The PDK used here is IHP SG13G2 with a modified .lib file: the timing, capacitance and power values were changed, while the .lef, .gds and wire RC files are unchanged. All results below are for the modified .lib, and differ from what the original PDK gives.

## config.mk

```make
export PLATFORM = ihp-sg13g2
export DESIGN_NAME = intr_ctrl
export DESIGN_NICKNAME = d
export VERILOG_FILES = /design/src/rtl/intr_ctrl.sv
export SDC_FILE = /design/constraint.sdc
export NUM_CORES = 1
export LEC_CHECK = 0
export BUFFER_PORTS_ARGS = -buffer_cell sg13g2_buf_4
export CORE_MARGIN = 20
export CORE_UTILIZATION = 30
export CTS_CLUSTER_SIZE = 4
export DETAILED_ROUTE_END_ITERATION = 10
export LIB_FILES = /design/modified/sg13g2_stdcell_typ_1p20V_25C.lib
export SYNTH_ARGS = -nofsm -noshare
export SYNTH_HDL_FRONTEND = slang
export SYNTH_SLANG_ARGS = --single-unit
```

## constraint.sdc

```tcl
create_clock -name clk -period 0.8 [get_ports clk]
set_input_delay 0.04 -clock clk [delete_from_list [all_inputs] [get_ports clk]]
set_output_delay 0.04 -clock clk [all_outputs]
set_load 0.01 [all_outputs]
```

## src/rtl/intr_ctrl.sv

```systemverilog
// Parametrised N-source interrupt controller: latched status, mask, priority vector,
// pulse/level CPU interrupt line. Define INTR_COUNT_EN to add per-source event counters.
module intr_ctrl #(
  parameter int unsigned NUM_INTR    = 4,
  parameter int unsigned OUT_MODE    = 0,
  parameter int unsigned PULSE_LEN   = 1,
  parameter int unsigned HOLDOFF_LEN = 2,
  localparam int unsigned VW = (NUM_INTR > 1) ? $clog2(NUM_INTR) : 1
) (
  input  logic                clk,
  input  logic                reset_i,
  input  logic [NUM_INTR-1:0] intr_signal_i,
  input  logic [NUM_INTR-1:0] intr_force_i,
  input  logic [NUM_INTR-1:0] intr_clear_i,
  input  logic [NUM_INTR-1:0] intr_mask_i,
  output logic [NUM_INTR-1:0] intr_status_o,
  output logic [NUM_INTR-1:0] intr_pending_o,
  output logic                intr_valid_o,
  output logic [VW-1:0]       intr_vector_o,
`ifdef INTR_COUNT_EN
  input  logic [VW-1:0]       intr_count_sel_i,
  output logic [7:0]          intr_count_o,
`endif
  output logic                bus_intr_o
);

  localparam int unsigned MAX_LEN = (PULSE_LEN > HOLDOFF_LEN) ? PULSE_LEN : HOLDOFF_LEN;
  localparam int unsigned CW      = $clog2(MAX_LEN + 1);

  logic [NUM_INTR-1:0] set_c;
  logic [NUM_INTR-1:0] status_d, status_q;
  logic [NUM_INTR-1:0] pending_d, pending_q;
  logic [VW-1:0]       vector_d, vector_q;
  logic                valid_q;

  // Set wins over clear so a strobe coinciding with a clear is never lost
  always_comb begin
    set_c     = intr_signal_i | intr_force_i;
    status_d  = (status_q & ~intr_clear_i) | set_c;
    pending_d = status_d & intr_mask_i;
  end

  // Fixed priority, bit 0 highest
  always_comb begin
    vector_d = '0;
    for (int i = int'(NUM_INTR) - 1; i >= 0; i--) begin
      if (pending_d[i]) vector_d = VW'(i);
    end
  end

  always_ff @(posedge clk or posedge reset_i) begin
    if (reset_i) begin
      status_q  <= '0;
      pending_q <= '0;
      valid_q   <= 1'b0;
      vector_q  <= '0;
    end else begin
      status_q  <= status_d;
      pending_q <= pending_d;
      valid_q   <= |pending_d;
      vector_q  <= vector_d;
    end
  end

  assign intr_status_o  = status_q;
  assign intr_pending_o = pending_q;
  assign intr_valid_o   = valid_q;
  assign intr_vector_o  = vector_q;

  generate
    if (OUT_MODE == 1) begin : g_level
      assign bus_intr_o = valid_q;
    end else begin : g_pulse
      typedef enum logic [1:0] {IDLE, ASSERT, HOLDOFF} state_e;

      state_e        state_q, state_d;
      logic [CW-1:0] cnt_q, cnt_d;
      logic          retrig_q, retrig_d;
      logic          bus_q, bus_d;
      logic          new_evt_c;

      // Only a 0->1 transition of an enabled bit is a new event
      assign new_evt_c = |(set_c & intr_mask_i & ~status_q);

      always_ff @(posedge clk or posedge reset_i) begin
        if (reset_i) begin
          state_q  <= IDLE;
          cnt_q    <= '0;
          retrig_q <= 1'b0;
          bus_q    <= 1'b0;
        end else begin
          state_q  <= state_d;
          cnt_q    <= cnt_d;
          retrig_q <= retrig_d;
          bus_q    <= bus_d;
        end
      end

      always_comb begin
        state_d  = state_q;
        cnt_d    = cnt_q;
        retrig_d = retrig_q;
        case (state_q)
          IDLE: begin
            if (new_evt_c) begin
              state_d = ASSERT;
              cnt_d   = CW'(PULSE_LEN - 1);
            end
          end
          ASSERT: begin
            if (new_evt_c) retrig_d = 1'b1;
            if (cnt_q == '0) begin
              state_d = HOLDOFF;
              cnt_d   = CW'(HOLDOFF_LEN - 1);
            end else begin
              cnt_d = cnt_q - CW'(1);
            end
          end
          HOLDOFF: begin
            if (new_evt_c) retrig_d = 1'b1;
            if (cnt_q == '0) begin
              // An event arriving on the final holdoff cycle still retriggers
              retrig_d = 1'b0;
              if ((retrig_q || new_evt_c) && (|pending_d)) begin
                state_d = ASSERT;
                cnt_d   = CW'(PULSE_LEN - 1);
              end else begin
                state_d = IDLE;
              end
            end else begin
              cnt_d = cnt_q - CW'(1);
            end
          end
          default: begin
            state_d  = IDLE;
            cnt_d    = '0;
            retrig_d = 1'b0;
          end
        endcase
        bus_d = (state_d == ASSERT);
      end

      assign bus_intr_o = bus_q;
    end
  endgenerate

`ifdef INTR_COUNT_EN
  logic [NUM_INTR-1:0][7:0] evt_cnt_d, evt_cnt_q;
  logic [7:0]               count_d, count_q;

  // Saturating per-source counters; clear beats increment
  always_comb begin
    count_d = '0;
    for (int i = 0; i < int'(NUM_INTR); i++) begin
      evt_cnt_d[i] = evt_cnt_q[i];
      if (intr_clear_i[i]) begin
        evt_cnt_d[i] = '0;
      end else if (set_c[i] && intr_mask_i[i] && (evt_cnt_q[i] != 8'hFF)) begin
        evt_cnt_d[i] = evt_cnt_q[i] + 8'd1;
      end
      if (VW'(i) == intr_count_sel_i) count_d = evt_cnt_d[i];
    end
  end

  always_ff @(posedge clk or posedge reset_i) begin
    if (reset_i) begin
      evt_cnt_q <= '0;
      count_q   <= '0;
    end else begin
      evt_cnt_q <= evt_cnt_d;
      count_q   <= count_d;
    end
  end

  assign intr_count_o = count_q;
`endif

endmodule

```

## ihp-sg13g2_excerpts/config.mk

```make
# Excerpt of ihp-sg13g2/config.mk
# A value set with ?= is a default, which the design's own settings replace.
export DONT_USE_CELLS += \
sg13g2_lgcp_1 \
sg13g2_sighold \
sg13g2_slgcp_1 \
sg13g2_dfrbp_2
export IO_PLACER_V ?= Metal2
export IO_PLACER_H ?= Metal3
export CORE_MARGIN ?= 17.5
export PLACE_DENSITY ?= 0.65
export MIN_ROUTING_LAYER    ?= Metal2
export MAX_ROUTING_LAYER    ?= Metal5
```

## ihp-sg13g2_excerpts/tech.lef

```lef
# Excerpt of ihp-sg13g2/lef/sg13g2_tech.lef
LAYER Metal1
  TYPE ROUTING ;
  DIRECTION HORIZONTAL ;
  PITCH 0.42 ;
  WIDTH 0.16 ;
END Metal1
LAYER Metal2
  TYPE ROUTING ;
  DIRECTION VERTICAL ;
  PITCH 0.48 ;
  WIDTH 0.20 ;
END Metal2
LAYER Metal3
  TYPE ROUTING ;
  DIRECTION HORIZONTAL ;
  PITCH 0.42 ;
  WIDTH 0.20 ;
END Metal3
LAYER Metal4
  TYPE ROUTING ;
  DIRECTION VERTICAL ;
  PITCH 0.48 ;
  WIDTH 0.20 ;
END Metal4
LAYER Metal5
  TYPE ROUTING ;
  DIRECTION HORIZONTAL ;
  PITCH 0.42 ;
  WIDTH 0.20 ;
END Metal5
# Excerpt of ihp-sg13g2/lef/sg13g2_stdcell.lef
SITE CoreSite
  CLASS CORE ;
  SIZE 0.48 BY 3.78 ;
END CoreSite
```

## ihp-sg13g2_excerpts/setRC.tcl

```tcl
# Excerpt of ihp-sg13g2/setRC.tcl
# Resistance in kohm and capacitance in pF, per um of wire. Final timing uses extracted values instead.
set_layer_rc -layer Metal2 -resistance 2.53519E-03 -capacitance 1.69121E-04
set_layer_rc -layer Metal3 -resistance 1.54329E-03 -capacitance 1.82832E-04
set_layer_rc -layer Metal4 -resistance 6.31424E-04 -capacitance 1.66454E-04
set_layer_rc -layer Metal5 -resistance 6.84051E-04 -capacitance 8.57431E-05
set_wire_rc -signal -resistance 2.07259E-03 -capacitance 1.73072E-04
set_wire_rc -clock -resistance 2.48603E-03 -capacitance 1.44812E-04
```

## ihp-sg13g2_excerpts/modified/cells.lib

```liberty
/* Modified .lib (not the original IHP SG13G2 values) */
/* Excerpt of the modified library that the flow read. It holds, for a selection of cell families,
   the type with the most total area after synthesis of run 1. It also covers part of the worst
   setup path after synthesis of run 1. Some of that path's arcs have their delay table, with only
   the index points near the path's slews and loads. Of an arc's conditions, only those that set its
   delay on the path are kept. Further tables are examples, with their first few index points only.
   Other cells, attributes and tables are omitted. */
/* /design/modified/sg13g2_stdcell_typ_1p20V_25C.lib (modified) */
library (sg13g2_stdcell_typ_1p20V_25C) {
  delay_model : table_lookup;
  capacitive_load_unit (1,pf);
  leakage_power_unit : "1pW";
  time_unit : "1ns";
  voltage_unit : "1V";
  nom_voltage : 1.2;
  power_lut_template (POWER_7x7ds1) {
    variable_1 : input_transition_time;
    variable_2 : total_output_net_capacitance;
  }
  lu_table_template (TIMING_DELAY_7x7ds1) {
    variable_1 : input_net_transition;
    variable_2 : total_output_net_capacitance;
  }
  power_lut_template (passive_POWER_7x1ds1) {
    variable_1 : input_transition_time;
  }
  cell (sg13g2_a21oi_1) {
    area : 9.072;
    cell_leakage_power : 143.096;
    pin (Y) {
      direction : "output";
      function : "!((A1*A2)+B1)";
      timing () {
        related_pin : "A1";
        timing_sense : negative_unate;
        timing_type : combinational;
        cell_rise (TIMING_DELAY_7x7ds1) {
          index_1 ("0.0186, 0.0966, 0.174");
          index_2 ("0.001, 0.0234");
          values ( \
            "0.0445647, 0.169768", \
            "0.0690154, 0.200604", \
            "0.0823998, 0.226529" \
          );
        }
      }
    }
    pin (A1) {
      direction : "input";
      capacitance : 0.00310434;
    }
    pin (A2) {
      direction : "input";
      capacitance : 0.00314097;
    }
    pin (B1) {
      direction : "input";
      capacitance : 0.00296464;
    }
  }
  cell (sg13g2_and2_1) {
    area : 9.072;
    cell_leakage_power : 262.835;
    pin (X) {
      direction : "output";
      function : "(A*B)";
      timing () {
        related_pin : "A";
        timing_sense : positive_unate;
        timing_type : combinational;
        cell_rise (TIMING_DELAY_7x7ds1) {
          index_1 ("0.0186, 0.0966");
          index_2 ("0.001, 0.0234");
          values ( \
            "0.0755791, 0.153993", \
            "0.112275, 0.191799" \
          );
        }
      }
    }
    pin (A) {
      direction : "input";
      capacitance : 0.00246628;
    }
    pin (B) {
      direction : "input";
      capacitance : 0.00246004;
    }
  }
  cell (sg13g2_dfrbpq_1) {
    area : 48.9888;
    cell_leakage_power : 832.141;
    pin (Q) {
      direction : "output";
      function : "IQ";
      timing () {
        related_pin : "CLK";
        timing_sense : non_unate;
        timing_type : rising_edge;
        cell_fall (TIMING_DELAY_7x7ds1) {
          index_1 ("0.0186, 0.0966, 0.174");
          index_2 ("0.001, 0.0234");
          values ( \
            "0.128057, 0.173568", \
            "0.159272, 0.204888", \
            "0.180257, 0.225849" \
          );
        }
      }
    }
    pin (CLK) {
      direction : "input";
      capacitance : 0.00354519;
      internal_power () {
        rise_power (passive_POWER_7x1ds1) {
          index_1 ("0.0186, 0.0966, 0.174");
          values ( \
            "0.0109363, 0.0105539, 0.01058" \
          );
        }
      }
    }
    pin (D) {
      direction : "input";
      capacitance : 0.00181711;
    }
    pin (RESET_B) {
      direction : "input";
      capacitance : 0.00651092;
    }
    ff (IQ,IQN) {
      clear : "RESET_B'";
      clocked_on : "CLK";
      next_state : "D";
    }
  }
  cell (sg13g2_inv_1) {
    area : 5.4432;
    cell_leakage_power : 85.6844;
    pin (Y) {
      direction : "output";
      function : "!(A)";
      timing () {
        related_pin : "A";
        timing_sense : negative_unate;
        timing_type : combinational;
        cell_rise (TIMING_DELAY_7x7ds1) {
          index_1 ("0.0186, 0.0966");
          index_2 ("0.001, 0.0234, 0.039");
          values ( \
            "0.0310527, 0.128194, 0.193487", \
            "0.0601484, 0.192342, 0.260236" \
          );
        }
      }
    }
    pin (A) {
      direction : "input";
      capacitance : 0.00266673;
    }
  }
  cell (sg13g2_nand3b_1) {
    area : 12.7008;
    cell_leakage_power : 203.131;
    pin (Y) {
      direction : "output";
      function : "!(!A_N*B*C)";
    }
    pin (A_N) {
      direction : "input";
      capacitance : 0.00231146;
    }
    pin (B) {
      direction : "input";
      capacitance : 0.00309201;
    }
    pin (C) {
      direction : "input";
      capacitance : 0.00310943;
    }
  }
  cell (sg13g2_nand4_1) {
    area : 10.8864;
    pin (Y) {
      direction : "output";
      function : "!(A*B*C*D)";
      timing () {
        related_pin : "B";
        timing_sense : negative_unate;
        timing_type : combinational;
        cell_fall (TIMING_DELAY_7x7ds1) {
          index_1 ("0.0966, 0.174, 0.3294");
          index_2 ("0.001, 0.0234, 0.039");
          values ( \
            "0.0805967, 0.233417, 0.335452", \
            "0.0958949, 0.258624, 0.361409", \
            "0.117999, 0.304467, 0.411543" \
          );
        }
      }
    }
    pin (A) {
      direction : "input";
      capacitance : 0.00298587;
    }
    pin (B) {
      direction : "input";
      capacitance : 0.00313075;
    }
    pin (C) {
      direction : "input";
      capacitance : 0.00315023;
    }
    pin (D) {
      direction : "input";
      capacitance : 0.00311931;
    }
  }
  cell (sg13g2_nor2b_1) {
    area : 9.072;
    cell_leakage_power : 147.192;
    pin (Y) {
      direction : "output";
      function : "!(A+!B_N)";
    }
    pin (A) {
      direction : "input";
      capacitance : 0.00298195;
    }
    pin (B_N) {
      direction : "input";
      capacitance : 0.00231125;
    }
  }
  cell (sg13g2_nor2b_2) {
    area : 12.7008;
    pin (Y) {
      direction : "output";
      function : "!(A+!B_N)";
      timing () {
        related_pin : "B_N";
        timing_sense : positive_unate;
        timing_type : combinational;
        cell_fall (TIMING_DELAY_7x7ds1) {
          index_1 ("0.0186, 0.0966, 0.174");
          index_2 ("0.001, 0.0468");
          values ( \
            "0.090364, 0.167412", \
            "0.137824, 0.216226", \
            "0.169612, 0.249815" \
          );
        }
      }
    }
    pin (A) {
      direction : "input";
      capacitance : 0.00578508;
    }
    pin (B_N) {
      direction : "input";
      capacitance : 0.00273408;
    }
  }
  cell (sg13g2_o21ai_1) {
    area : 9.072;
    cell_leakage_power : 186.161;
    pin (Y) {
      direction : "output";
      function : "!((A1+A2)*B1)";
      timing () {
        related_pin : "A2";
        timing_sense : negative_unate;
        timing_type : combinational;
        cell_rise (TIMING_DELAY_7x7ds1) {
          index_1 ("0.0186, 0.0966, 0.174");
          index_2 ("0.001, 0.0234");
          values ( \
            "0.0690109, 0.25531", \
            "0.103719, 0.297351", \
            "0.12808, 0.338418" \
          );
        }
        cell_fall (TIMING_DELAY_7x7ds1) {
          index_1 ("0.0186, 0.0966");
          index_2 ("0.001, 0.0234");
          values ( \
            "0.0464004, 0.157734", \
            "0.0738274, 0.199114" \
          );
        }
      }
      timing () {
        related_pin : "B1";
        timing_sense : negative_unate;
        timing_type : combinational;
        when : "(!A1 * A2)";
        cell_rise (TIMING_DELAY_7x7ds1) {
          index_1 ("0.0186, 0.0966");
          index_2 ("0.001, 0.0234");
          values ( \
            "0.0309293, 0.122558", \
            "0.0589906, 0.173762" \
          );
        }
      }
      internal_power () {
        related_pin : "B1";
        rise_power (POWER_7x7ds1) {
          index_1 ("0.0186, 0.0966, 0.174");
          index_2 ("0.001, 0.0234");
          values ( \
            "0.00139817, 0.00182217", \
            "0.00127155, 0.00162731", \
            "0.00139397, 0.00150788" \
          );
        }
      }
    }
    pin (A1) {
      direction : "input";
      capacitance : 0.00316926;
    }
    pin (A2) {
      direction : "input";
      capacitance : 0.00314016;
    }
    pin (B1) {
      direction : "input";
      capacitance : 0.00301705;
    }
  }
  cell (sg13g2_or2_1) {
    area : 9.072;
    cell_leakage_power : 164.3;
    pin (X) {
      direction : "output";
      function : "(A+B)";
      timing () {
        related_pin : "A";
        timing_sense : positive_unate;
        timing_type : combinational;
        cell_rise (TIMING_DELAY_7x7ds1) {
          index_1 ("0.0186, 0.0966");
          index_2 ("0.001, 0.0234");
          values ( \
            "0.06764, 0.146809", \
            "0.112236, 0.192034" \
          );
        }
      }
      internal_power () {
        related_pin : "B";
        rise_power (POWER_7x7ds1) {
          index_1 ("0.0186, 0.0966, 0.174");
          index_2 ("0.001, 0.0234, 0.039");
          values ( \
            "0.00585493, 0.00631125, 0.00630666", \
            "0.00555869, 0.00591444, 0.00597825", \
            "0.00551083, 0.00575613, 0.00577579" \
          );
        }
      }
    }
    pin (A) {
      direction : "input";
      capacitance : 0.00269094;
    }
    pin (B) {
      direction : "input";
      capacitance : 0.00250386;
    }
  }
}
```

Results with the modified .lib:
; ---- Word-level counts from Yosys, hierarchy flattened
; Index checks and enable logic that the tools add are counted.
[word_totals]
reg_bits = 17
output_inout_bits = 12
elab_cells = 46
inputBits = 18
[classes]
reduce_logical = 7
n_eq_ne = 5
bitwise = 8
n_addsub = 1
n_mux = 17
[op_table]
columns = cell, n
row1 = 2-bit two-way mux, 11
row2 = 4-bit bitwise AND, 4
row3 = 2-bit case mux with 3 select lines, 2
row4 = 4-bit NOT, 2
row5 = 4-bit OR, 2
row6 = 4-bit OR reduction, 2
row7 = 2-bit by 1-bit == test with 1-bit output (second input constant), 2
row8 = 2-bit logical NOT, 2
row9 = 1-bit two-way mux, 3
row10 = 3-bit inequality test (second input constant), 1
row11 = 1-bit case mux with 3 select lines, 1
row12 = 2-bit == test (second input constant), 1
row13 = 2-bit inequality test (second input constant), 1
row14 = 2-bit AND reduction, 1
row15 = 2-bit by 1-bit subtractor with 2-bit output (second input constant), 1
row16 = 1-bit logical AND, 1
row17 = 1-bit logical OR, 1

; ---- Depth between registers and ports, before layout
; Gate-level depths: netlist of run 1.
[logic_depth]
depth_word = 10
ltp_mapped = 5
depth_no_buf = 5

; ---- Worst setup path before layout of run 1
; Ideal clock, no wire load.
[synth_path]
kind = register to register
from = register status_q[2], in the netlist intr_status_o[2]
to = register g_pulse.bus_q, in the netlist bus_intr_o
n_path_buf = 0
arrival_ps = 705
path_stages_with_launch = 6
required_time_ps = 694
path_slack_ps = -10
path_cell_list = dfrbpq_1 > nor2b_2 > o21ai_1 > nand4_1 > o21ai_1 > o21ai_1
[synth_via]
elab_chain_len = 9
[synth_lines]
columns = element, line
row1 = from (decl), 31  ; logic [NUM_INTR-1:0] status_d, status_q;
row2 = from (signal assigned), 58  ; status_q <= status_d;
row3 = 4-bit bitwise AND or 4-bit NOT (tied branches), "39, 83"
row4 = 4-bit OR or 4-bit bitwise AND (tied branches), "39, 83"
row5 = 4-bit bitwise AND or 4-bit OR reduction (tied branches), "40, 83"
row6 = 4-bit OR reduction or 1-bit logical OR (tied branches), 124  ; if ((retrig_q || new_evt_c) && (|pending_d)) begin
row7 = 1-bit logical AND, 124
row8 = 1-bit two-way mux, 124
row9 = 2-bit two-way mux, 121  ; if (cnt_q == '0) begin
row10 = 2-bit case mux with 3 select lines (*), 103  ; case (state_q)
row11 = 2-bit by 1-bit == test with 1-bit output (*), 140  ; bus_d = (state_d == ASSERT);
row12 = named net g_pulse.bus_d, 79  ; logic bus_q, bus_d;
row13 = to (signal assigned), 95  ; bus_q <= bus_d;
row14 = to (decl), 79
; Mark *: on every way through the listed nets, which the timed path passes. The rest lies on a longest branch.
; A chain may end at the register's enable or synchronous reset.

; ---- Worst setup path in the final report of run 1
[layout_path]
from = input port intr_mask_i[1]
to = register g_pulse.bus_q, in the netlist bus_intr_o
[layout_via]
elab_chain_len = 9
[layout_lines]
columns = element, line
row1 = from (decl), 15  ; input logic [NUM_INTR-1:0] intr_mask_i,
row2 = 4-bit bitwise AND (2 in series), 83  ; assign new_evt_c = |(set_c & intr_mask_i & ~status_q);
row3 = 4-bit OR reduction, 83
row4 = 1-bit logical OR, 124
row5 = 1-bit logical AND, 124
row6 = 1-bit two-way mux, 124
row7 = 2-bit two-way mux, 121
row8 = 2-bit case mux with 3 select lines (*), 103
row9 = 2-bit by 1-bit == test with 1-bit output (*), 140
row10 = named net g_pulse.bus_d, 79
; Marks and branches as above.

; ---- The excerpt's cells in the synthesized netlist of run 1
[synth_cells_by_type]
columns = cell, n, total_area_um2
row1 = dfrbpq_1, 16, 783.8
row2 = or2_1, 10, 90.7
row3 = o21ai_1, 9, 81.6
row4 = a21oi_1, 7, 63.5
row5 = nand3b_1, 4, 50.8
row6 = nor2b_1, 5, 45.4
row7 = inv_1, 7, 38.1
row8 = nand4_1, 2, 21.8
row9 = nor2b_2, 1, 12.7
row10 = and2_1, 1, 9.1
row11 = types not in the excerpt (5), 7, 65.3
row12 = all cells, 69, 1262.8

; ---- Cell delays on the worst setup path before layout of run 1
; Ideal clock, no wire load.
[synth_path_start]
kind = register to register
launch_clock_arrival_ns = 0.0000
[synth_path_arcs]
columns = cell, arc, edge_in_out, input_slew_ns, load_pF, cell_delay_ns
row1 = dfrbpq_1, CLK -> Q, rise -> fall, 0.0000, 0.0150, 0.1490
row2 = nor2b_2, B_N -> Y, fall -> fall, 0.0453, 0.0054, 0.1140
row3 = o21ai_1, A2 -> Y, fall -> rise, 0.0348, 0.0123, 0.1708
row4 = nand4_1, B -> Y, rise -> fall, 0.1851, 0.0048, 0.1251
row5 = o21ai_1, B1 -> Y, fall -> rise, 0.0902, 0.0033, 0.0684
row6 = o21ai_1, A2 -> Y, rise -> fall, 0.0944, 0.0018, 0.0777
[synth_capture]
arrival_ns = 0.7049
required_time_ns = 0.6945
path_slack_ns = -0.0104

Results with the modified .lib:
==> results of run 1 <==
-- state kept, by name, summed over array words and instances, names as in the netlist --
| name | count |
|---|---|
| intr_pending_o | 4 |
| intr_status_o | 4 |
| g_pulse.cnt_q | 2 |
| intr_vector_o | 2 |
| bus_intr_o | 1 |
| g_pulse.retrig_q | 1 |
| g_pulse.state_q | 1 |
| intr_valid_o | 1 |
-- synth_stat cells --
master,instances
sg13g2_a21oi_1,7
sg13g2_a221oi_1,1
sg13g2_and2_1,1
sg13g2_dfrbpq_1,16
sg13g2_inv_1,7
sg13g2_nand2b_1,1
sg13g2_nand3_1,1
sg13g2_nand3b_1,4
sg13g2_nand4_1,2
sg13g2_nor2_1,3
sg13g2_nor2b_1,5
sg13g2_nor2b_2,1
sg13g2_o21ai_1,9
sg13g2_or2_1,10
sg13g2_or2_2,1
-- per-layer routing --
layer,track usage,vias up,share of wire
Metal1,-,350,-
Metal2,0.103,289,0.53
Metal3,0.0600,11,0.44
Metal4,0,0,0.030
Metal5,0,-,0
-- power groups by stage --
stage | Sequential (mW) | Clock (mW) | Combinational (mW)
after floorplan | 1.28 | 0 | 0.222
after global placement | 1.28 | 0 | 0.382
after detailed placement | 1.28 | 0 | 0.391
after CTS | 1.27 | 0.283 | 0.436
after global routing | 1.29 | 0.321 | 0.531
final | 1.27 | 0.275 | 0.482
-- area by class of cell --
cell class / instances / area, um2 / area share
flip-flops and latches: 16 / 793 / 0.394
repair buffers: 47 / 691 / 0.343
multi-input cells: 46 / 445 / 0.221
clock buffers: 5 / 45.4 / 0.0225
inverters: 7 / 39.9 / 0.0198
-- worst max-delay path, stage by stage --
cell and delay (ns):
sg13g2_buf_4 0.09, sg13g2_dlygate4sd3_1 0.60, sg13g2_o21ai_1 0.09, sg13g2_nand4_1 0.14, sg13g2_o21ai_1 0.08, sg13g2_o21ai_1 0.08
-- layout by cell type (no fill, tap or decap), drive strengths merged --
cell / n
a21oi: 7
a221oi: 1
and2: 1
buf: 51
dfrbpq: 16
dlygate4sd3: 1
inv: 7
nand2b: 1
nand3: 1
nand3b: 4
nand4: 2
nor2: 3
nor2b: 6
o21ai: 9
or2: 11
-- how the worst max path moves through the flow --
stage | to | slack [ns] | cells after the start
after global placement | bus_intr_o | -0.17 | 6
after CTS | bus_intr_o | -0.14 | 5
after global routing | bus_intr_o | -0.20 | 5
after floorplan | bus_intr_o | -0.009 | 5
after detailed placement | bus_intr_o | -0.17 | 6
final | bus_intr_o | -0.14 | 6
-- kinds of logic after synthesis --
family                 Yosys count  synth area share
DFF                             16             0.621
buffers and inverters            7            0.0302
and+or+nand+nor                 29             0.223
AOI/OAI and AO/OA               17             0.126
-- through the flow --
| stage | instances | setup slack [ns] | power (mW) | setup TNS [ns] |
|---|---|---|---|---|
| final | 121 | -0.135 | 2.03 | -0.663 |
| after global placement | 108 | -0.175 | 1.66 | -0.490 |
| after floorplan | 69 | -0.00854 | 1.50 | -0.00854 |
| after detailed placement | 108 | -0.166 | 1.67 | -0.559 |
| after CTS | 118 | -0.137 | 1.99 | -0.548 |
| after global routing | 121 | -0.204 | 2.14 | -1.41 |
-- repair_timing --
action	in CTS	in global routing
gates cloned	0	0
setup buffers	4	3
endpoints found under the setup margin	8	14
gates resized for setup	7	13
pin swaps	7	3
hold endpoints to repair	2	1
==> impl_results.rst, run 1 <==
.. list-table::
   :header-rows: 1

   * - Metric
     - Value
   * - Warning count from the yosys run
     - 1
   * - Initial Util
     - 0.325
   * - Number of ports placed on the die boundary
     - 30
   * - Maximum level of the CTS H-tree
     - 2
   * - Fraction of layout instances using a drive strength above 1
     - 0.413
   * - Average size of a mapped cell
     - 18.3 um2
   * - Clock root buffer
     - sg13g2_buf_2
   * - Post-layout utilization of the core
     - 0.518
   * - Total Routed Length
     - 2920 um
   * - Max-capacitance violation count
     - 0
   * - Power density cells
     - 1010 nW/um2
   * - Max Slew Vio Count
     - 0
   * - Number of cells on the worst reg-to-reg path
     - 5
   * - Global-route congestion overflow total
     - 0
   * - Antenna violations before repair
     - 0
   * - Type of the worst setup path
     - in -> reg
   * - Nature of the critical path endpoint
     - register
   * - Largest fanout on the critical path
     - 2
   * - Metal3 wirelength from detailed routing
     - 1290 um
   * - Total inserted antenna cells
     - 0
   * - TritonCTS Buffers
     - 5
   * - Chip height
     - 105 um
   * - Remaining antenna violation count after routing
     - 0
   * - Critical Path AT
     - 1.13 ns
   * - Leakage dissipation
     - 294 nW
   * - Insertion delay to the later sink of the worst-skew pair
     - 0.30 ns
   * - Final net count
     - 141
   * - Via count of the first global-routing pass
     - 679
   * - Area of all placed cells without fillers
     - 2010 um2
   * - Detail-routed via count per cell
     - 5.37
   * - Min Clock Period, post-route
     - 0.935 ns
   * - Synthesized area
     - 1260 um2
   * - Cell Area, Placed
     - 1790 um2
   * - Setup skew after layout
     - 0.0147 ns
   * - Endpoints failing hold
     - 0
   * - Timing startpoint of the critical path
     - intr_mask_i[1]
   * - Power spent charging and discharging nets
     - 0.491 mW
   * - Cell taking the most area after synthesis
     - sg13g2_dfrbpq_1
   * - Layout overhead on the synthesized area
     - 59.5%
   * - Critical R2R Capture
     - bus_intr_o
   * - HPWL after DPL
     - 2200 um
   * - Area of the core
     - 3890 um2
   * - Mapped Cells
     - 69
   * - Net Count, Synth
     - 87
   * - Number of max-fanout violations in the final report
     - 0
   * - Clk sink count
     - 16
   * - Internal Dissipation
     - 1.54 mW
   * - Gpl congestion
     - 0.573
   * - Worst VDD drop
     - 7630 uV
   * - Metal4 routed wirelength
     - 89 um
   * - Metal2 WL
     - 1540 um
   * - Number of filler cells placed in the layout
     - 221
   * - Share of the synthesized area in the top cell type
     - 0.621
   * - Worst Hold Path Cells
     - 3
   * - GRT Total Usage
     - 0.0394
   * - DR pass1 iterations
     - 4
   * - Number of endpoints failing setup at the final stage
     - 9
   * - Rel. slew slack
     - 0.904
   * - Die Footprint
     - 11000 um2
   * - Proportion of total power due to net switching
     - 0.241
   * - Worst-case setup margin in the final layout
     - -0.135 ns
   * - First-iteration detailed-routing DRC count
     - 52
   * - Number of cell rows
     - 16
   * - Worst min-delay path startpoint
     - intr_clear_i[0]
   * - Cts-stage hold buffer count
     - 1
   * - Die W
     - 105 um
   * - Synth Register Bits
     - 16
   * - Distinct cell type count after synthesis
     - 15
   * - Per-cell routed wire length
     - 24.1 um
   * - Violations in the final reports
     - setup timing
   * - Seq/Total Area, Yosys
     - 0.621
   * - Top area cells in the synthesized netlist
     - sg13g2_dfrbpq_1 62%, sg13g2_or2_1 7.2%, sg13g2_o21ai_1 6.5%, sg13g2_a21oi_1 5.0%, sg13g2_nand3b_1 4.0%
   * - RSZ-0062 raised after global routing
     - true
   * - Critical Path Start Type
     - input port
   * - Flop pwr share
     - 0.628
   * - CTS tree
     - built
   * - Count of input and output buffers
     - 29
   * - Tap cell instance count
     - 0
   * - Share of total power in the clock network
     - 0.135
   * - Worst reg2reg startpoint
     - intr_status_o[2]
   * - Combinational share of power
     - 0.237
   * - Global-route wire length before repair
     - 4590 um
   * - Via count of the routed design
     - 650
   * - Path category of the worst min-delay check
     - in -> reg
   * - Worst-margin pin slew
     - 0.241 ns
   * - Outcome
     - finished, violations left
   * - Worst Hold End
     - intr_status_o[0]
   * - Fmax
     - 1070 MHz
   * - Hold slack
     - 0.0239 ns
   * - Max Buffers Root-to-Sink
     - 2
   * - Part of the cycle the worst path needs
     - 1.17
   * - Clock-pin slew of the registers on the worst-case setup and hold paths
     - 0.09 ns
   * - Setup slack of the most critical reg-to-reg path
     - -0.12 ns
   * - Remaining routing DRC violations
     - 0
   * - Largest net degree at the start of global routing
     - 9
   * - Data required time at the worst endpoint
     - 0.99 ns
(Power assumes the default switching activity.)
==> run 2, diff against run 1 <==
- CTS_BUF_LIST: not set -> sg13g2_buf_16
Results with the modified .lib:
==> impl_results.rst, run 2 (synthesized netlist as in run 1, its figures left out) <==
.. list-table::
   :header-rows: 1

   * - Metric
     - Value
   * - CTS tree
     - built
   * - Rel. slew slack
     - 0.907
   * - Violations in the final reports
     - setup timing
   * - Global-route congestion overflow total
     - 0
   * - Remaining antenna violation count after routing
     - 0
   * - Max Slew Vio Count
     - 0
   * - TritonCTS Buffers
     - 5
   * - Worst-margin pin slew
     - 0.234 ns
   * - Area of the core
     - 3890 um2
   * - Worst VDD drop
     - 6210 uV
   * - Critical Path AT
     - 1.00 ns
   * - Global-route wire length before repair
     - 4340 um
   * - Nature of the critical path endpoint
     - register
   * - Clock root buffer
     - sg13g2_buf_16
   * - Count of input and output buffers
     - 29
   * - Critical Path Start Type
     - register
   * - Cts-stage hold buffer count
     - 0
   * - Tap cell instance count
     - 0
   * - Leading cell types in the layout, fill and taps excluded
     - 29 x sg13g2_buf_4, 14 x sg13g2_dfrbpq_1, 12 x sg13g2_buf_1, 10 x sg13g2_or2_1, 9 x sg13g2_o21ai_1
   * - Number of ports placed on the die boundary
     - 30
   * - Die W
     - 105 um
   * - DR pass1 iterations
     - 4
   * - Gpl congestion
     - 0.573
   * - Outcome
     - finished, violations left
   * - Leading cell type in the layout, fill and taps excluded
     - sg13g2_buf_4
   * - Clock-pin slew of the registers on the worst-case setup and hold paths
     - 0.03 ns
   * - Path category of the worst min-delay check
     - in -> reg
   * - Per-cell routed wire length
     - 23.1 um
   * - Part of the cycle the worst path needs
     - 1.11
   * - Clk sink count
     - 16
   * - Max Buffers Root-to-Sink
     - 2
   * - RSZ-0062 raised after global routing
     - true
   * - Number of max-fanout violations in the final report
     - 0
   * - Fraction of layout instances using a drive strength above 1
     - 0.381
   * - Type of the worst setup path
     - reg -> reg
   * - Largest net degree at the start of global routing
     - 9
   * - Die Footprint
     - 11000 um2
   * - Remaining routing DRC violations
     - 0
   * - Antenna violations before repair
     - 0
   * - Number of endpoints failing setup at the final stage
     - 6
   * - Worst-case setup margin in the final layout
     - -0.0888 ns
   * - Number of filler cells placed in the layout
     - 213
   * - Data required time at the worst endpoint
     - 0.91 ns
   * - Insertion delay to the later sink of the worst-skew pair
     - 0.21 ns
   * - Maximum level of the CTS H-tree
     - 2
   * - Initial Util
     - 0.325
   * - Number of instances in the placed design
     - 108
   * - Layout overhead on the synthesized area
     - 65.1%
   * - Max-capacitance violation count
     - 0
   * - Via count of the routed design
     - 600
   * - First-iteration detailed-routing DRC count
     - 31
   * - Detail-routed via count per cell
     - 5.08
   * - Fmax
     - 1130 MHz
   * - Endpoints failing hold
     - 0
   * - GRT Total Usage
     - 0.0387
   * - Min Clock Period, post-route
     - 0.889 ns
   * - Setup skew after layout
     - 0.00168 ns
   * - Final net count
     - 138
   * - HPWL after DPL
     - 2200 um
   * - Total inserted antenna cells
     - 0
   * - Power density cells
     - 1260 nW/um2
   * - Via count of the first global-routing pass
     - 657
   * - Number of cell rows
     - 16
   * - Final cell count without fillers
     - 118
   * - Total Routed Length
     - 2720 um
   * - Leakage dissipation
     - 291 nW
   * - Chip height
     - 105 um
   * - Largest fanout on the critical path
     - 4
   * - Post-layout utilization of the core
     - 0.536
==> run 2: cell type report <==
type	instances	area (um2)	area share
repair buffers	44	579	0.278
flip-flops and latches	16	787	0.378
inverters	7	41.7	0.0200
multi-input cells	46	450	0.216
clock buffers	5	227	0.109
==> run 2: power by group <==
group	internal, mW	switching (mW)	total [mW]
Clock	0.607	0.321	0.928
Sequential	1.21	0.0718	1.28
Combinational	0.220	0.205	0.425
Total	2.04	0.597	2.63
==> run 2: repair_timing <==
action / CTS / global route
resized for setup: 4 / 4
pin swaps: 3 / 4
endpoints found under the setup margin: 5 / 9
setup buffers: 1 / 4
cloned: 0 / 0
==> run 2: critical path, stage by stage, from the launching register on <==
cell and delay, ns:
sg13g2_dfrbpq_2 0.16, sg13g2_nor2b_2 0.11, sg13g2_o21ai_1 0.21, sg13g2_nand4_1 0.15, sg13g2_o21ai_1 0.08, sg13g2_o21ai_1 0.08
==> run 2: stage by stage <==
step           total power [mW]  setup TNS [ns]  hold slack (ns)  setup slack (ns)  instance area, um2
5_1_grt                    2.74          -0.827           0.0286            -0.177                2080
6_report                   2.63          -0.304           0.0231           -0.0888                2080
2_1_floorplan              1.50        -0.00854            0.117          -0.00854                1260
3_5_place_dp               1.67          -0.559            0.239            -0.166                1790
4_1_cts                    2.61          -0.252           0.0192            -0.112                2030
3_3_place_gp               1.66          -0.490            0.240            -0.175                1790
==> run 2: path summary, 6_finish.rpt <==
path                                  start          endpoint  slack [ns]  depth (start not counted)
setup / recovery           intr_status_o[2]        bus_intr_o       -0.09                          5
hold / removal               intr_mask_i[1]  intr_vector_o[1]        0.02                          2
setup reg to reg           intr_status_o[2]        bus_intr_o       -0.09                          5
hold reg to reg            g_pulse.retrig_q  g_pulse.retrig_q        0.25                          2
max in group asynchronous           reset_i  intr_status_o[2]        0.44                          3
min in group asynchronous           reset_i  intr_status_o[1]        0.34                          3
==> run 2: routing by layer <==
metal / part of all wire / global-route usage / vias to the layer above / wire [um]
Metal1: - / - / 345 / -
Metal2: 0.55 / 0.103 / 253 / 1500
Metal3: 0.44 / 0.0580 / 2 / 1210
Metal4: 0.0040 / 0 / 0 / 11
Metal5: 0 / 0 / - / 0
==> run 3, diff against run 2 <==
- ABC_AREA: not set -> 1
Results with the modified .lib:
==> impl_results.rst, run 3 <==
.. list-table::
   :header-rows: 1

   * - Metric
     - Value
   * - Worst-margin pin slew
     - 0.183 ns
   * - Distinct cell type count after synthesis
     - 13
   * - Cell taking the most area after synthesis
     - sg13g2_dfrbpq_1
   * - Count of input and output buffers
     - 29
   * - GRT Total Usage
     - 0.0385
   * - Initial Util
     - 0.324
   * - Cts-stage hold buffer count
     - 0
   * - Maximum level of the CTS H-tree
     - 2
   * - Min Clock Period, post-route
     - 0.781 ns
   * - Via count of the routed design
     - 669
   * - Hold slack
     - 0.0510 ns
   * - Largest net degree at the start of global routing
     - 9
   * - Path category of the worst min-delay check
     - in -> reg
   * - Share of the synthesized area in the top cell type
     - 0.552
   * - First-iteration detailed-routing DRC count
     - 22
   * - Per-cell routed wire length
     - 22.1 um
   * - Endpoints failing hold
     - 0
   * - Metal4 routed wirelength
     - 57 um
   * - Number of cells on the worst reg-to-reg path
     - 10
   * - Metal2 WL
     - 1780 um
   * - Clk sink count
     - 16
   * - RSZ-0062 raised after global routing
     - true
   * - Global-route wire length before repair
     - 4890 um
   * - Outcome
     - finished clean
   * - Die W
     - 109 um
   * - CTS tree
     - built
   * - Part of the cycle the worst path needs
     - 0.976
   * - Setup TNS Final
     - 0 ns
   * - DR pass1 iterations
     - 4
   * - Tap cell instance count
     - 0
   * - Timing startpoint of the critical path
     - intr_status_o[2]
   * - Gpl congestion
     - 0.512
   * - Data required time at the worst endpoint
     - 0.92 ns
   * - Cell at the slowest stage of the critical path
     - sg13g2_dfrbpq_2
   * - Power density cells
     - 1210 nW/um2
   * - Critical R2R Capture
     - g_pulse.cnt_q[1]
   * - Mapped Cells
     - 95
   * - Total Routed Length
     - 3000 um
   * - Max-capacitance violation count
     - 0
   * - Final net count
     - 156
   * - Family of cells with the greatest summed delay on the critical path
     - simple AND/OR/NAND/NOR gates
   * - Clock root buffer
     - sg13g2_buf_16
   * - Synth Register Bits
     - 16
   * - Synthesized area
     - 1420 um2
   * - Max Slew Vio Count
     - 0
   * - Leading cell types in the layout, fill and taps excluded
     - 29 x sg13g2_buf_4, 13 x sg13g2_inv_1, 13 x sg13g2_nand2_1, 11 x sg13g2_nand2b_1, 11 x sg13g2_dfrbpq_1
   * - Clock-pin slew of the registers on the worst-case setup and hold paths
     - 0.03 ns
   * - Via count of the first global-routing pass
     - 765
   * - Seq/Total Area, Yosys
     - 0.552
   * - CP endpoint
     - g_pulse.cnt_q[1]
   * - TritonCTS Buffers
     - 5
   * - Detail-routed via count per cell
     - 4.92
   * - Number of ports placed on the die boundary
     - 30
   * - Number of max-fanout violations in the final report
     - 0
   * - Largest fanout on the critical path
     - 3
   * - Leading cell type in the layout, fill and taps excluded
     - sg13g2_buf_4
   * - Number of cell rows
     - 17
   * - Setup skew after layout
     - 0.00157 ns
   * - Metal3 wirelength from detailed routing
     - 1170 um
   * - Worst reg2reg startpoint
     - intr_status_o[2]
   * - Worst VDD drop
     - 3570 uV
   * - Global-route congestion overflow total
     - 0
   * - Number of endpoints failing setup at the final stage
     - 0
   * - Average size of a mapped cell
     - 14.9 um2
   * - Leakage dissipation
     - 348 nW
   * - Setup slack of the most critical reg-to-reg path
     - 0.02 ns
   * - Critical Path AT
     - 0.90 ns
   * - Fmax
     - 1280 MHz
   * - Top cell by count, worst path
     - sg13g2_nand2_2
   * - Post-layout utilization of the core
     - 0.502
   * - Critical Path Start Type
     - register
   * - Remaining antenna violation count after routing
     - 0
   * - Fraction of layout instances using a drive strength above 1
     - 0.493
   * - Type of the worst setup path
     - reg -> reg
   * - Area of the core
     - 4380 um2
   * - Layout overhead on the synthesized area
     - 55.1%
   * - Nature of the critical path endpoint
     - register
   * - Dominant synthesized flop cell
     - sg13g2_dfrbpq_1
   * - Insertion delay to the later sink of the worst-skew pair
     - 0.21 ns
   * - Rel. slew slack
     - 0.927
   * - Chip height
     - 109 um
   * - Antenna violations before repair
     - 0
   * - Largest incremental delay on the critical path
     - 0.16 ns
   * - Die Footprint
     - 11800 um2
   * - Remaining routing DRC violations
     - 0
   * - HPWL after DPL
     - 2540 um
   * - Series of cell instances along the critical path
     - nand2b_1, nand2b_1, nand2_2, inv_4, nand3_1, nand2_2, nand2_2, nand2_2, nand2_2, nand2_2
   * - Total inserted antenna cells
     - 0
   * - Max Buffers Root-to-Sink
     - 2
   * - Top area cells in the synthesized netlist
     - sg13g2_dfrbpq_1 55%, sg13g2_nand2_1 8.7%, sg13g2_nand2b_1 7.0%, sg13g2_inv_1 6.5%, sg13g2_nand2_2 4.6%
   * - Net Count, Synth
     - 113
   * - CP Buf/Inv Count
     - 1
   * - Logic depth of the worst setup path including buffers
     - 10
   * - Most used standard cells in the synthesized netlist
     - 17 x sg13g2_inv_1, 17 x sg13g2_nand2_1, 16 x sg13g2_dfrbpq_1
   * - Warning count from the yosys run
     - 1
-- run 3: cell count changes in the layout (fill, tap and decap cells not counted), sizes merged, moves of 5 or more --
cell	previous run	this run
inv	7	20
nor2b	6	0
nand2b	1	12
nor2	3	12
or2	11	1
nand2	0	23
nand3	1	6
buf	49	41
o21ai	9	1
-- run 3: final cells by class --
type | instances | area [um2]
inverters | 20 | 132
clock buffers | 5 | 227
repair buffers | 36 | 504
fillers | 242 | 2180
flip-flops and latches | 16 | 793
multi-input cells | 59 | 544
-- run 3: worst min-delay path by stage --
stage,depth (start not counted),from,end
2_1_floorplan,2,intr_force_i[2],intr_status_o[2]
6_report,3,intr_force_i[2],intr_status_o[2]
3_5_place_dp,2,g_pulse.cnt_q[1],g_pulse.cnt_q[1]
5_1_grt,3,intr_force_i[2],intr_status_o[2]
3_3_place_gp,2,g_pulse.cnt_q[1],g_pulse.cnt_q[1]
4_1_cts,3,intr_force_i[2],intr_status_o[2]
-- run 3: routing by layer --
layer / vias to the layer above / share of wire / global-route usage
Metal1: 376 / - / -
Metal2: 281 / 0.59 / 0.105
Metal3: 12 / 0.39 / 0.0547
Metal4: 0 / 0.019 / 0.000805
Metal5: - / 0 / 0
-- run 3: what timing repair did --
| item | CTS | global route |
|---|---|---|
| setup endpoints to repair | 2 | 3 |
| pin swaps | 0 | 4 |
| setup buffers | 0 | 3 |
| resized for setup | 1 | 17 |
-- run 3: cells by family (layout without fill, tap and decap cells) --
| kind of cell | after synthesis | count (layout) | synth area share |
|---|---|---|---|
| buffers and inverters | 20 | 61 | 0.0806 |
| and+or+nand+nor | 54 | 54 | 0.335 |
| AOI/OAI and AO/OA | 5 | 5 | 0.0320 |
| DFF | 16 | 16 | 0.552 |
-- run 3: power by group --
part           switching (mW)  internal (mW)
clock network           0.317          0.607
registers              0.0554           1.19
logic                   0.281          0.202
total                   0.654           2.00
-- run 3: worst min-delay path: cells and delay by family --
family        cells  cell delay [ns]
buf+inv           1             0.10
simple gates      2             0.07
-- run 3: stage by stage --
stage	setup slack (ns)	total power, mW	cells	area, um2
global route	-0.0372	2.76	136	2200
detailed placement	-0.00255	1.67	128	1900
finish	0.0191	2.66	136	2200
CTS	0.00150	2.61	133	2130
floorplan	0.0624	1.50	95	1420
global placement	0.0430	1.65	128	1900
